## src/rtl/irq_controller.sv

```systemverilog
// ---------------------------------------------------------------------------
// irq_controller
//
// Eight-source prioritised interrupt controller with nested in-service
// tracking. Rising edges on irq latch into PENDING. Enabled pending sources
// that outrank every in-service source compete, and the lowest index wins.
// The winner is presented to the CPU as int_req/vector, and the CPU
// acknowledges it with a level intack handshake. EOI writes retire the
// highest-priority in-service source.
//
// Ports
//   clk      in   1   system clock, all state updates on the rising edge
//   rst_n    in   1   synchronous active-low reset
//   irq      in   8   device interrupt lines, bit 0 has the highest priority
//   intack   in   1   CPU interrupt acknowledge (level)
//   wr_en    in   1   CPU register write strobe
//   addr     in   2   register select: 0 MASK, 1 PENDING, 2 EOI, 3 STATUS
//   wdata    in  16   CPU write data
//   rdata    out 16   register read data, combinational on addr
//   int_req  out  1   registered interrupt request to the CPU
//   vector   out 16   registered VEC_BASE + winning source index
//   src_ack  out  8   one-cycle acknowledge pulse to the serviced device
// ---------------------------------------------------------------------------
module irq_controller #(
  parameter logic [15:0] VEC_BASE = 16'h0000
) (
  input  logic        clk,
  input  logic        rst_n,
  input  logic [7:0]  irq,
  input  logic        intack,
  input  logic        wr_en,
  input  logic [1:0]  addr,
  input  logic [15:0] wdata,
  output logic [15:0] rdata,
  output logic        int_req,
  output logic [15:0] vector,
  output logic [7:0]  src_ack
);

  typedef enum logic [1:0] {
    IDLE = 2'd0,
    REQ  = 2'd1,
    ACK  = 2'd2
  } state_t;

  localparam logic [1:0] ADDR_MASK    = 2'd0;
  localparam logic [1:0] ADDR_PENDING = 2'd1;
  localparam logic [1:0] ADDR_EOI     = 2'd2;
  localparam logic [1:0] ADDR_STATUS  = 2'd3;

  state_t     state;
  logic [7:0] irq_prev;
  logic [7:0] pending;
  logic [7:0] mask;
  logic [7:0] in_service;

  logic [7:0] irq_rise;
  logic [7:0] isr_lowest;   // one-hot: highest-priority source in service
  logic [7:0] prio_window;  // sources allowed to nest above in_service
  logic [7:0] eligible;
  logic [7:0] win_onehot;
  logic [2:0] win_idx;
  logic       any_eligible;
  logic [7:0] w1c;
  logic [7:0] eoi_clear;
  logic [7:0] ack_set;
  logic       do_ack;

  // Upper write-data bits carry no register state.
  logic unused_wdata;
  assign unused_wdata = ^wdata[15:8];

  // Arbitration and register-side decode.
  // NOTE: every signal gets a value before any conditional update so that
  // always_comb never has a path that holds a value, which would infer latches.
  always_comb begin
    irq_rise     = irq & ~irq_prev;
    isr_lowest   = in_service & (~in_service + 8'd1);
    // All bits below the lowest in-service bit; everything when idle.
    prio_window  = (in_service == 8'h00) ? 8'hFF : (isr_lowest - 8'd1);
    eligible     = pending & mask & prio_window;
    win_onehot   = eligible & (~eligible + 8'd1);
    any_eligible = |eligible;

    win_idx = 3'd0;
    for (int i = 7; i >= 0; i--) begin
      if (eligible[i]) win_idx = 3'(i);
    end

    w1c       = (wr_en && addr == ADDR_PENDING) ? wdata[7:0] : 8'h00;
    eoi_clear = (wr_en && addr == ADDR_EOI) ? isr_lowest : 8'h00;

    // Acknowledge only a request the CPU can actually see.
    do_ack  = (state == REQ) && int_req && intack && any_eligible;
    ack_set = do_ack ? win_onehot : 8'h00;
  end

  always_comb begin
    rdata = 16'h0000;
    case (addr)
      ADDR_MASK:    rdata = {8'h00, mask};
      ADDR_PENDING: rdata = {8'h00, pending};
      ADDR_EOI:     rdata = 16'h0000;
      ADDR_STATUS:  rdata = {in_service, pending};
      default:      rdata = 16'h0000;
    endcase
  end

  // NOTE: all state uses non-blocking assignments so every register samples
  // the pre-edge values, independent of statement order in this block.
  always_ff @(posedge clk) begin
    if (!rst_n) begin
      state      <= IDLE;
      irq_prev   <= 8'h00;
      pending    <= 8'h00;
      mask       <= 8'h00;
      in_service <= 8'h00;
      int_req    <= 1'b0;
      vector     <= VEC_BASE;
      src_ack    <= 8'h00;
    end else begin
      irq_prev <= irq;
      // A new edge beats a same-cycle clear on the same bit.
      pending    <= (pending & ~w1c & ~ack_set) | irq_rise;
      in_service <= (in_service & ~eoi_clear) | ack_set;
      src_ack    <= ack_set;

      if (wr_en && addr == ADDR_MASK) mask <= wdata[7:0];

      case (state)
        IDLE: begin
          int_req <= 1'b0;
          if (any_eligible) begin
            state  <= REQ;
            vector <= VEC_BASE + {13'd0, win_idx};
          end
        end
        REQ: begin
          if (!any_eligible) begin
            state   <= IDLE;
            int_req <= 1'b0;
          end else begin
            // Re-arbitrate every cycle so a late higher-priority arrival
            // is what the CPU ends up acknowledging.
            vector <= VEC_BASE + {13'd0, win_idx};
            if (do_ack) begin
              state   <= ACK;
              int_req <= 1'b0;
            end else begin
              int_req <= 1'b1;
            end
          end
        end
        ACK: begin
          int_req <= 1'b0;
          if (!intack) state <= IDLE;
        end
        default: begin
          state   <= IDLE;
          int_req <= 1'b0;
        end
      endcase
    end
  end

endmodule

```

## config.mk

```make
export PLATFORM = asap7
export DESIGN_NAME = irq_controller
export DESIGN_NICKNAME = d
export VERILOG_FILES = /design/src/rtl/irq_controller.sv
export SDC_FILE = /design/constraint.sdc
export NUM_CORES = 1
export LEC_CHECK = 0
export ABC_CLOCK_PERIOD_IN_PS = 480
export BUFFER_PORTS_ARGS = -buffer_cell BUFx2_ASAP7_75t_R
export CORE_MARGIN = 3
export CORE_UTILIZATION = 57
export CORNER = BC
export DETAILED_ROUTE_END_ITERATION = 10
export PLACE_DENSITY = 0.84
export SLEW_MARGIN = 15
export SYNTH_ARGS = -nofsm -noshare
export SYNTH_HDL_FRONTEND = slang
export SYNTH_SLANG_ARGS = --single-unit
```

## constraint.sdc

```tcl
# times in ps, capacitances in fF
create_clock -name clk -period 480 [get_ports clk]
set_input_delay 0 -clock clk [delete_from_list [all_inputs] [get_ports clk]]
set_output_delay 0 -clock clk [all_outputs]
set_load 3 [all_outputs]
```

### Word-level counts from Yosys, hierarchy flattened

Cells that the tools add are included.
Widths: inputs -> output; s select.

| storage, ports and cells | value |
|---|---|
| output and inout port bits | 41 |
| logic and storage cells | 68 |
| input bits | 30 |
| flip-flop bits (word level) | 46 |

| cells by class | value |
|---|---|
| mux-type cells | 19 |
| add/sub/neg operators | 3 |
| reduce and logical (&&, ||, !) cells | 14 |
| equality and inequality tests | 8 |
| bitwise operators | 16 |

Operators by type and width:

| operator | number |
|---|---|
| $and 8x8->8 | 8 |
| $pmux 16 s4 | 1 |
| $not 8->8 | 6 |
| $mux 8 | 4 |
| $mux 3 | 8 |
| $add 8x1->8 const B | 2 |
| $or 8x8->8 | 2 |
| $logic_not 8->1 | 1 |
| $mux 2 | 4 |
| $reduce_or 8->1 | 1 |
| $sub 8x1->8 const B | 1 |
| $eq 2x2->1 const B | 3 |
| $logic_and 1x1->1 | 6 |
| $pmux 2 s3 | 1 |
| $reduce_and 3->1 | 2 |
| $eq 2x1->1 const B | 2 |
| $logic_not 2->1 | 2 |
| $ne 2x2->1 const B | 2 |
| $ne 3x3->1 const B | 1 |
| $reduce_and 2->1 | 1 |
| $reduce_or 2->1 | 1 |
| $mux 1 | 1 |

### Depth between registers and ports, before layout

Gate-level depths: netlist of run 1.

| logic depth | value |
|---|---|
| word-level depth | 14 |
| gate-level depth with buffers | 8 |
| gate-level depth less buffers | 6 |

### Worst setup path before layout of run 1

OpenSTA, ideal clock, no wires.

| timing path | value |
|---|---|
| path type | flip-flop to flip-flop |
| start | register in_service[1] |
| end | register in_service[0] |
| slack | 261.4 ps |
| clock period less this slack | 218.6 ps |
| required time | 465.0 ps |
| setup time | 15.0 ps |
| path buffers | 1 |
| stages on the path, launching flop included | 8 |
| data arrival time | 203.5 ps |
| cell sequence | DFFHQNx1 > AND3x4 > AND5x1 > OR4x2 > OA21x2 > BUFx6f > AND4x2 > AO21x2 |

| between the ends | value |
|---|---|
| longest elaborated chain between the ends | 10 |
| elaborated cells between the ends (all ways) | 14 |
| those cells by class | add/sub: 3; mux: 2; bitwise: 6; reduce/logical: 3 |

RTL lines:

| element | RTL line | RTL |
|---|---|---|
| from (decl) | 55 | `logic [7:0] in_service;` |
| from (signal assigned) | 125 | `in_service <= (in_service & ~eoi_clear) \| ack_set;` |
| $not 8->8 | 78 | `isr_lowest = in_service & (~in_service + 8'd1);` |
| $add 8x1->8 | 78 |  |
| $and 8x8->8 | 78 |  |
| $sub 8x1->8 | 80 | `prio_window = (in_service == 8'h00) ? 8'hFF : (isr_lowest - 8'd1);` |
| $mux 8 * | 80 |  |
| $and 8x8->8 * | 81 | `eligible = pending & mask & prio_window;` |
| $reduce_or 8->1 | 83 | `any_eligible = \|eligible;` |
| $logic_and 1x1->1 | 94 | `do_ack = (state == REQ) && int_req && intack && any_eligible;` |
| $mux 8 * | 95 | `ack_set = do_ack ? win_onehot : 8'h00;` |
| $or 8x8->8 * | 125 |  |

Mark *: on every way between the ends. The rest lies on a longest branch, timed or not.
A chain may end at the register's enable or synchronous reset.

### Worst setup path after layout of run 1

| timing path | value |
|---|---|
| start | register in_service[0] |
| end | register pending[2] |

| between the ends | value |
|---|---|
| longest elaborated chain between the ends | 13 |
| elaborated cells between the ends (all ways) | 16 |
| those cells by class | add/sub: 3; mux: 2; bitwise: 8; reduce/logical: 3 |

RTL lines:

| element | RTL line | RTL |
|---|---|---|
| $not 8->8 | 78 |  |
| $add 8x1->8 | 78 |  |
| $and 8x8->8 | 78 |  |
| $sub 8x1->8 | 80 |  |
| $mux 8 * | 80 |  |
| $and 8x8->8 * | 81 |  |
| $not 8->8 | 82 | `win_onehot = eligible & (~eligible + 8'd1);` |
| $add 8x1->8 | 82 |  |
| $and 8x8->8 | 82 |  |
| $mux 8 * | 95 |  |
| $not 8->8 * | 124 | `pending <= (pending & ~w1c & ~ack_set) \| irq_rise;` |
| $and 8x8->8 * | 124 |  |
| $or 8x8->8 * | 124 |  |
| to (signal assigned) | 124 |  |
| to (decl) | 53 | `logic [7:0] pending;` |

Marked as above.

==> run_results.csv, run 1 <==
group,metric,value,unit
run_status,status,"complete, no violations",
layout,area_growth,25.9,%
cts,cts_buffers,5,
route,first_iter_violations,82,
route,drc,0,
timing,finalHoldViolCount,0,
placed_design,io_buffers,49,
layout,nets,399,
route,dr_wl_m3,362,um
synth,synth.avg_cell_area,0.122,um2
critical_path,timing.rr.end,"pending[2]$_SDFF_PN0_",
synth,netlist_area,33.3,um2
layout,final_cell_count_no_fill,424,
power_and_ir_drop,peakVddDrop,2.14,mV
grt,track_usage,5.16,%
grt,grt_overflow,0,
synth,syn_inst,274,
synth,yosysWarnings,1,
route,dr_wl_m4,141,um
critical_path,endpoint_kind,"register",
run,cap_viol_max_count,0,
critical_path,critical_path_required,517,ps
cts,ctsRootBufferMaster,"BUFx2",
route,via_per_inst,6.24,
timing,grt_setup_unrepaired,"no",
floorplanning,io_pins,71,
timing,worst_pin_slew,113,ps
cts,cts_sinks,46,
timing,slew_violations,0,
cts,cts_buffer_depth,2,
timing,finalSetupViolations,0,
synth,ys_ff_latch,46,
synth,synthFlopType,"DFFHQNx1",
cts,cts_tree,"built",
grt,grt_pass1_wl,1230,um
cts,post_cts_resized,0,
cts,clk_latency,42,ps
timing,finClkSkew,4.26,ps
power_and_ir_drop,p_per_area,7570,mW/mm2
timing,relSlewSlack,64.7,%
timing,fmax,3.78,GHz
grt,grt_pass1_vias,2502,
critical_path,worstSetupEndpoint,"pending[2]$_SDFF_PN0_",
power_and_ir_drop,clkPwrFrac,34.4,%
critical_path,path_max_fanout,10,
placed_design,dp_hpwl,580,um
route,ant_nets,0,
synth,synth.distinct_cells,29,
critical_path,r2r_cells,7,
timing,period_needed,264,ps
power_and_ir_drop,p_sw,0.0000798,W
synth,ys_async_sr_fraction,0,%
power_and_ir_drop,swShare,25.1,%
route,wl_m2,237,um
worst_hold_path,holdCritPathClass,"input port to register",
floorplanning,num_rows,27,
floorplanning,core_area,55.5,um2
route,drtPass1Iterations,4,
placed_design,gp_congestion,0.500,
timing,tns,0,ps
timing,post-route-period-util,55.0,%
cts,clk_pin_slew,31,ps
route,via_count,2644,
placed_design,place_inst,363,
synth,ys_seq_area_share,40.3,%
power_and_ir_drop,power_frac_comb,16.5,%
layout,drive_gt1_share,41.4,%
route,totalWireLength,785,um
cts,htreeDepth,2,
critical_path,r2r_slack,216,ps
power_and_ir_drop,p_leak,25.3,nW
grt,grt_max_degree,51,
critical_path,crit_type,"register to register",
floorplanning,die_area,186,um2
power_and_ir_drop,p_int,0.000238,W
critical_path,cp-startpoint,"in_service[0]$_SDFF_PN0_",
floorplanning,die_h,13.6,um
critical_path,worstPathArrival,301,ps
critical_path,worstReg2RegStart,"in_service[0]$_SDFF_PN0_",
route,routedWlPerCell,1.85,um
power_and_ir_drop,p_seq_share,49.1,%
floorplanning,initial_core_util,60.0,%
layout,antennaDiodeCount,0,
critical_path,start_kind,"register",
floorplanning,die_x,13.6,um
-- sequential cells by signal, summed over array words and instances, names as in the netlist --
register and cells:
int_req 1, pending 8, mask 8, in_service 8, state 2, src_ack 8, vector 3, irq_prev 8
-- worst min path at each step --
stage	from	endpoint	cells past startpoint
after global routing	wdata[6]	mask[6]$_SDFFE_PN0P_	4
after global placement	irq[0]	irq_prev[0]$_SDFF_PN0_	2
final	wdata[2]	mask[2]$_SDFFE_PN0P_	4
after detailed placement	irq[6]	irq_prev[6]$_SDFF_PN0_	2
after CTS	wdata[0]	mask[0]$_SDFFE_PN0P_	4
after floorplan	irq[0]	irq_prev[0]$_SDFF_PN0_	1
-- Yosys cell counts, drive strengths merged, types with 5 or more instances --
master | n | area [um2]
AND2 | 16 | 1.40
AND3 | 15 | 1.43
AND4 | 11 | 1.14
AO21 | 11 | 0.977
AO32 | 8 | 0.933
AOI21 | 5 | 0.583
BUF | 26 | 2.06
DFFHQN | 46 | 13.4
INV | 45 | 1.97
NAND2 | 19 | 1.66
NOR2 | 18 | 1.57
OA21 | 5 | 0.510
OA211 | 17 | 1.98
OAI21 | 8 | 0.933
OR3 | 11 | 0.962
-- metrics by stage --
stage | setup slack (ps) | power [W] | area, um2 | hold WS [ps] | utilization (%)
2_1_floorplan | 261 | 0.000195 | 33.8 | 2.96 | -
3_3_place_gp | 232 | 0.000202 | 36.9 | 16.2 | 66.5
3_5_place_dp | 230 | 0.000203 | 36.9 | 16.3 | 66.5
4_1_cts | 220 | 0.000317 | 41.8 | 0.645 | 75.3
5_1_grt | 209 | 0.000325 | 41.9 | 0.00344 | 75.5
6_report | 216 | 0.000318 | 41.9 | 1.88 | 75.5
-- cell type report --
| class | count | area (um2) |
|---|---|---|
| Clock buffer | 8 | 1.15 |
| Multi-Input combinational cell | 156 | 15.8 |
| Timing Repair Buffer | 102 | 7.44 |
| Tie cell | 13 | 0.569 |
| Inverter | 45 | 1.97 |
| Fill cell | 282 | 13.6 |
| Sequential cell | 46 | 13.4 |
| Tap cell | 54 | 1.57 |
-- critical path: stages (launching register included) --
cell      delay [ps]
DFFHQNx1          70
AND3x4            41
AND5x2            29
OR4x2             36
OA21x2            29
NAND2x1           17
AO32x1            20
BUFx2             14
-- placed cells by master (no fill, tap or decap), types with 2 or more instances in the layout --
cell type	instances
AND2x2	16
AND3x1	14
AND4x1	10
AND5x1	2
AO21x1	10
AO32x1	8
AOI21x1	5
BUFx2	107
DFFHQNx1	46
INVx1	45
NAND2x1	19
NAND3x1	3
NOR2x1	18
OA211x2	17
OA21x2	5
OAI21x1	8
OR3x1	11
OR4x1	2
TIELOx1	13
-- cell families after synthesis --
group / share of synthesized area [%]
DFF: 40.3
and+or+nand+nor: 28.9
other: 0.131
buffers and inverters: 12.1
AOI/OAI and AO/OA: 18.7
-- metal layers --
layer,GRT usage (%),part of all wire (%),up-vias
M7,0,0,-
M6,0,0,0
M5,1.67,5.6,0
M4,4.20,18,35
M3,10.4,46,193
M2,8.96,30,1329
M1,-,-,1087
-- power by group through the flow --
stage,registers [W],clock network (W),logic (W)
final,0.000156,0.000109,0.0000524
after global routing,0.000156,0.000114,0.0000552
after CTS,0.000156,0.000110,0.0000513
after detailed placement,0.000161,0,0.0000413
after global placement,0.000161,0,0.0000410
after floorplan,0.000161,0,0.0000345
-- what timing repair did --
| item | CTS | global route |
|---|---|---|
| setup buffers | 0 | 0 |
| endpoints found under the setup margin | 0 | 0 |
| endpoints found under the hold margin | 27 | 2 |
| hold buffers | 51 | 2 |
Power figures use the tool's default switching activity.
==> run 2: changes to the inputs <==
Settings changed: ABC_AREA from default to 1, ABC_CLOCK_PERIOD_IN_PS 480 to 270, CORE_UTILIZATION 57 to 54, PLACE_DENSITY 0.84 to 0.79.
Clock period 480 ps to 270 ps, I/O delays scaled along.
==> run_results.csv, run 2 <==
group,metric,value,unit
timing,tns,0,ps
cts,htreeDepth,2,
floorplanning,die_area,205,um2
run_status,status,"complete, no violations",
synth,ys_seq_area_share,35.8,%
layout,antennaDiodeCount,0,
route,via_per_inst,5.92,
cts,cts_tree,"built",
critical_path,crit_chain,"NAND2x2, NOR2x1, NAND2x2, NAND2x1, INVx2, NAND2x2, INVx3, AOI21x1, BUFx3, NAND2x1, AOI21x1",
placed_design,gp_congestion,0.533,
timing,hold-worst-slack,1.36,ps
critical_path,cpMaxStageDelayCell,"DFFHQNx1",
synth,synth_top_area_share,35.8,%
synth,ys_top_cells_by_area,"DFFHQNx1 36%, NAND2x1 11%, NOR2x1 7.7%, INVx1 7.1%, OAI21x1 5.9%",
grt,grt_overflow,0,
synth,synth_common_cells,"61 x INVx1, 47 x NAND2x1, 46 x DFFHQNx1, 33 x NOR2x1, 21 x BUFx2",
grt,grt_pass1_wl,1360,um
layout,multi_input_area,19.5,um2
timing,slew_violations,0,
grt,track_usage,5.08,%
layout,nets,454,
synth,synthFlopType,"DFFHQNx1",
cts,cts_buffer_depth,2,
cts,post_cts.repair.setup_buffers,0,
route,drc,0,
synth,syn_inst,321,
timing,period_needed,244,ps
cts,cts_buffers,5,
floorplanning,initial_core_util,57.9,%
route,drtPass1Iterations,4,
power_and_ir_drop,power.total,0.000589,W
synth,yosysMostFrequentCell,"INVx1",
synth,ys_async_sr_fraction,0,%
route,wl_m2,278,um
run,cap_viol_max_count,0,
cts,clk_latency,42,ps
critical_path,worstPathArrival,276,ps
power_and_ir_drop,p_leak,28.3,nW
placed_design,dp_hpwl,655,um
floorplanning,num_rows,29,
power_and_ir_drop,peakVddDrop,3.65,mV
worst_hold_path,holdCritPathClass,"input port to register",
critical_path,path_max_fanout,9,
cts,ctsRootBufferMaster,"BUFx2",
layout,area_growth,25.3,%
critical_path,critical_path_required,302,ps
layout,regArea,13.4,um2
synth,synth.distinct_cells,25,
cts,cts_sinks,46,
synth,synth.avg_cell_area,0.117,um2
critical_path,start_kind,"register",
route,totalWireLength,863,um
synth,yosysWarnings,1,
synth,ys_ff_latch,46,
route,routedWlPerCell,1.79,um
route,dr_wl_m4,118,um
floorplanning,io_pins,71,
route,first_iter_violations,51,
route,via_count,2857,
layout,n_fill_cell,331,
timing,finalHoldViolCount,0,
floorplanning,die_h,14.3,um
timing,finClkSkew,4.65,ps
timing,fmax,4.09,GHz
timing,worst_pin_slew,106,ps
cts,clk_pin_slew,33,ps
placed_design,io_buffers,49,
synth,netlist_area,37.5,um2
critical_path,endpoint_kind,"register",
timing,grt_setup_unrepaired,"no",
critical_path,cpMostUsedCell,"NAND2x2",
grt,grt_pass1_vias,2781,
timing,finalSetupViolations,0,
layout,drive_gt1_share,34.4,%
layout,final_common_cell,"BUFx2",
timing,post-route-period-util,90.4,%
worst_hold_path,hold_depth,4,
critical_path,critical_path.max_stage_delay,54,ps
route,ant_nets,0,
critical_path,crit_type,"register to register",
floorplanning,die_x,14.3,um
timing,relSlewSlack,66.9,%
critical_path,r2r_cells,11,
floorplanning,core_area,64.7,um2
route,dr_wl_m3,413,um
synth,yosysTopAreaCell,"DFFHQNx1",
layout,final_cell_mix,"108 x BUFx2, 61 x INVx1, 47 x NAND2x1",
power_and_ir_drop,p_per_area,12600,mW/mm2
grt,grt_max_degree,30,
## run 2: cell count changes after synthesis, moves of 9 or more
cell | before | now
NAND2x1 | 19 | 47
INVx1 | 45 | 61
NOR2x1 | 18 | 33
AOI21x1 | 5 | 18
OAI21x1 | 8 | 19
OR3x1 | 11 | 0
AND4x1 | 10 | 1
## run 2: critical path, delay by kind of cell, from the launching register on
family / cells / cell delay [ps]
simple gates: 6 / 94
flops: 1 / 54
buf+inv: 3 / 50
compound gates: 2 / 31
## run 2: repair_timing
action                    CTS  global route
hold endpoints to repair   28             3
hold buffers               51             3
resized for setup           0             0
## run 2: cells by family after synthesis
logic type	after synthesis	share of synthesized area [%]
simple gates	122	31.6
buf+inv	85	12.0
compound gates	67	20.5
flops	46	35.8
other cells	1	0.117
## run 2: final cells by class
class	instances	area share, %
inverters	63	5.97
well taps	58	3.60
flip-flops and latches	46	28.6
repair buffers	106	16.6
tie cells	13	1.21
clock buffers	8	2.45
multi-input cells	189	41.6
## run 2: metrics by stage
step                      cells  worst slack (ps)  util [%]  area (um2)
after floorplan             333              50.4         -        38.0
after global placement      421              28.8      64.7        41.8
after detailed placement    421              27.5      64.7        41.8
after CTS                   480              27.5      72.2        46.7
after global routing        483              15.3      72.5        46.9
final                       483              25.8      72.5        46.9
## run 2: routing by layer
layer	share of wire (%)	vias to the layer above	GRT usage, %
M7	0	-	0
M6	0	0	0
M5	6.1	0	1.90
M4	14	45	3.26
M3	48	161	10.2
M2	32	1470	9.38
M1	-	1181	-
## run 2: power breakdown
part	internal, W	switching, W	total (W)
clock network	0.000109	0.0000875	0.000196
logic	0.0000502	0.0000652	0.000115
registers	0.000269	0.00000791	0.000277
total	0.000428	0.000161	0.000589
## run 2: final timing paths
path	slack (ps)	from	end
setup / recovery	26	in_service[0]$_SDFF_PN0_	in_service[7]$_SDFF_PN0_
hold / removal	1	wdata[4]	mask[4]$_SDFFE_PN0P_
setup reg to reg	26	in_service[0]$_SDFF_PN0_	in_service[7]$_SDFF_PN0_
hold reg to reg	39	irq_prev[2]$_SDFF_PN0_	pending[2]$_SDFF_PN0_
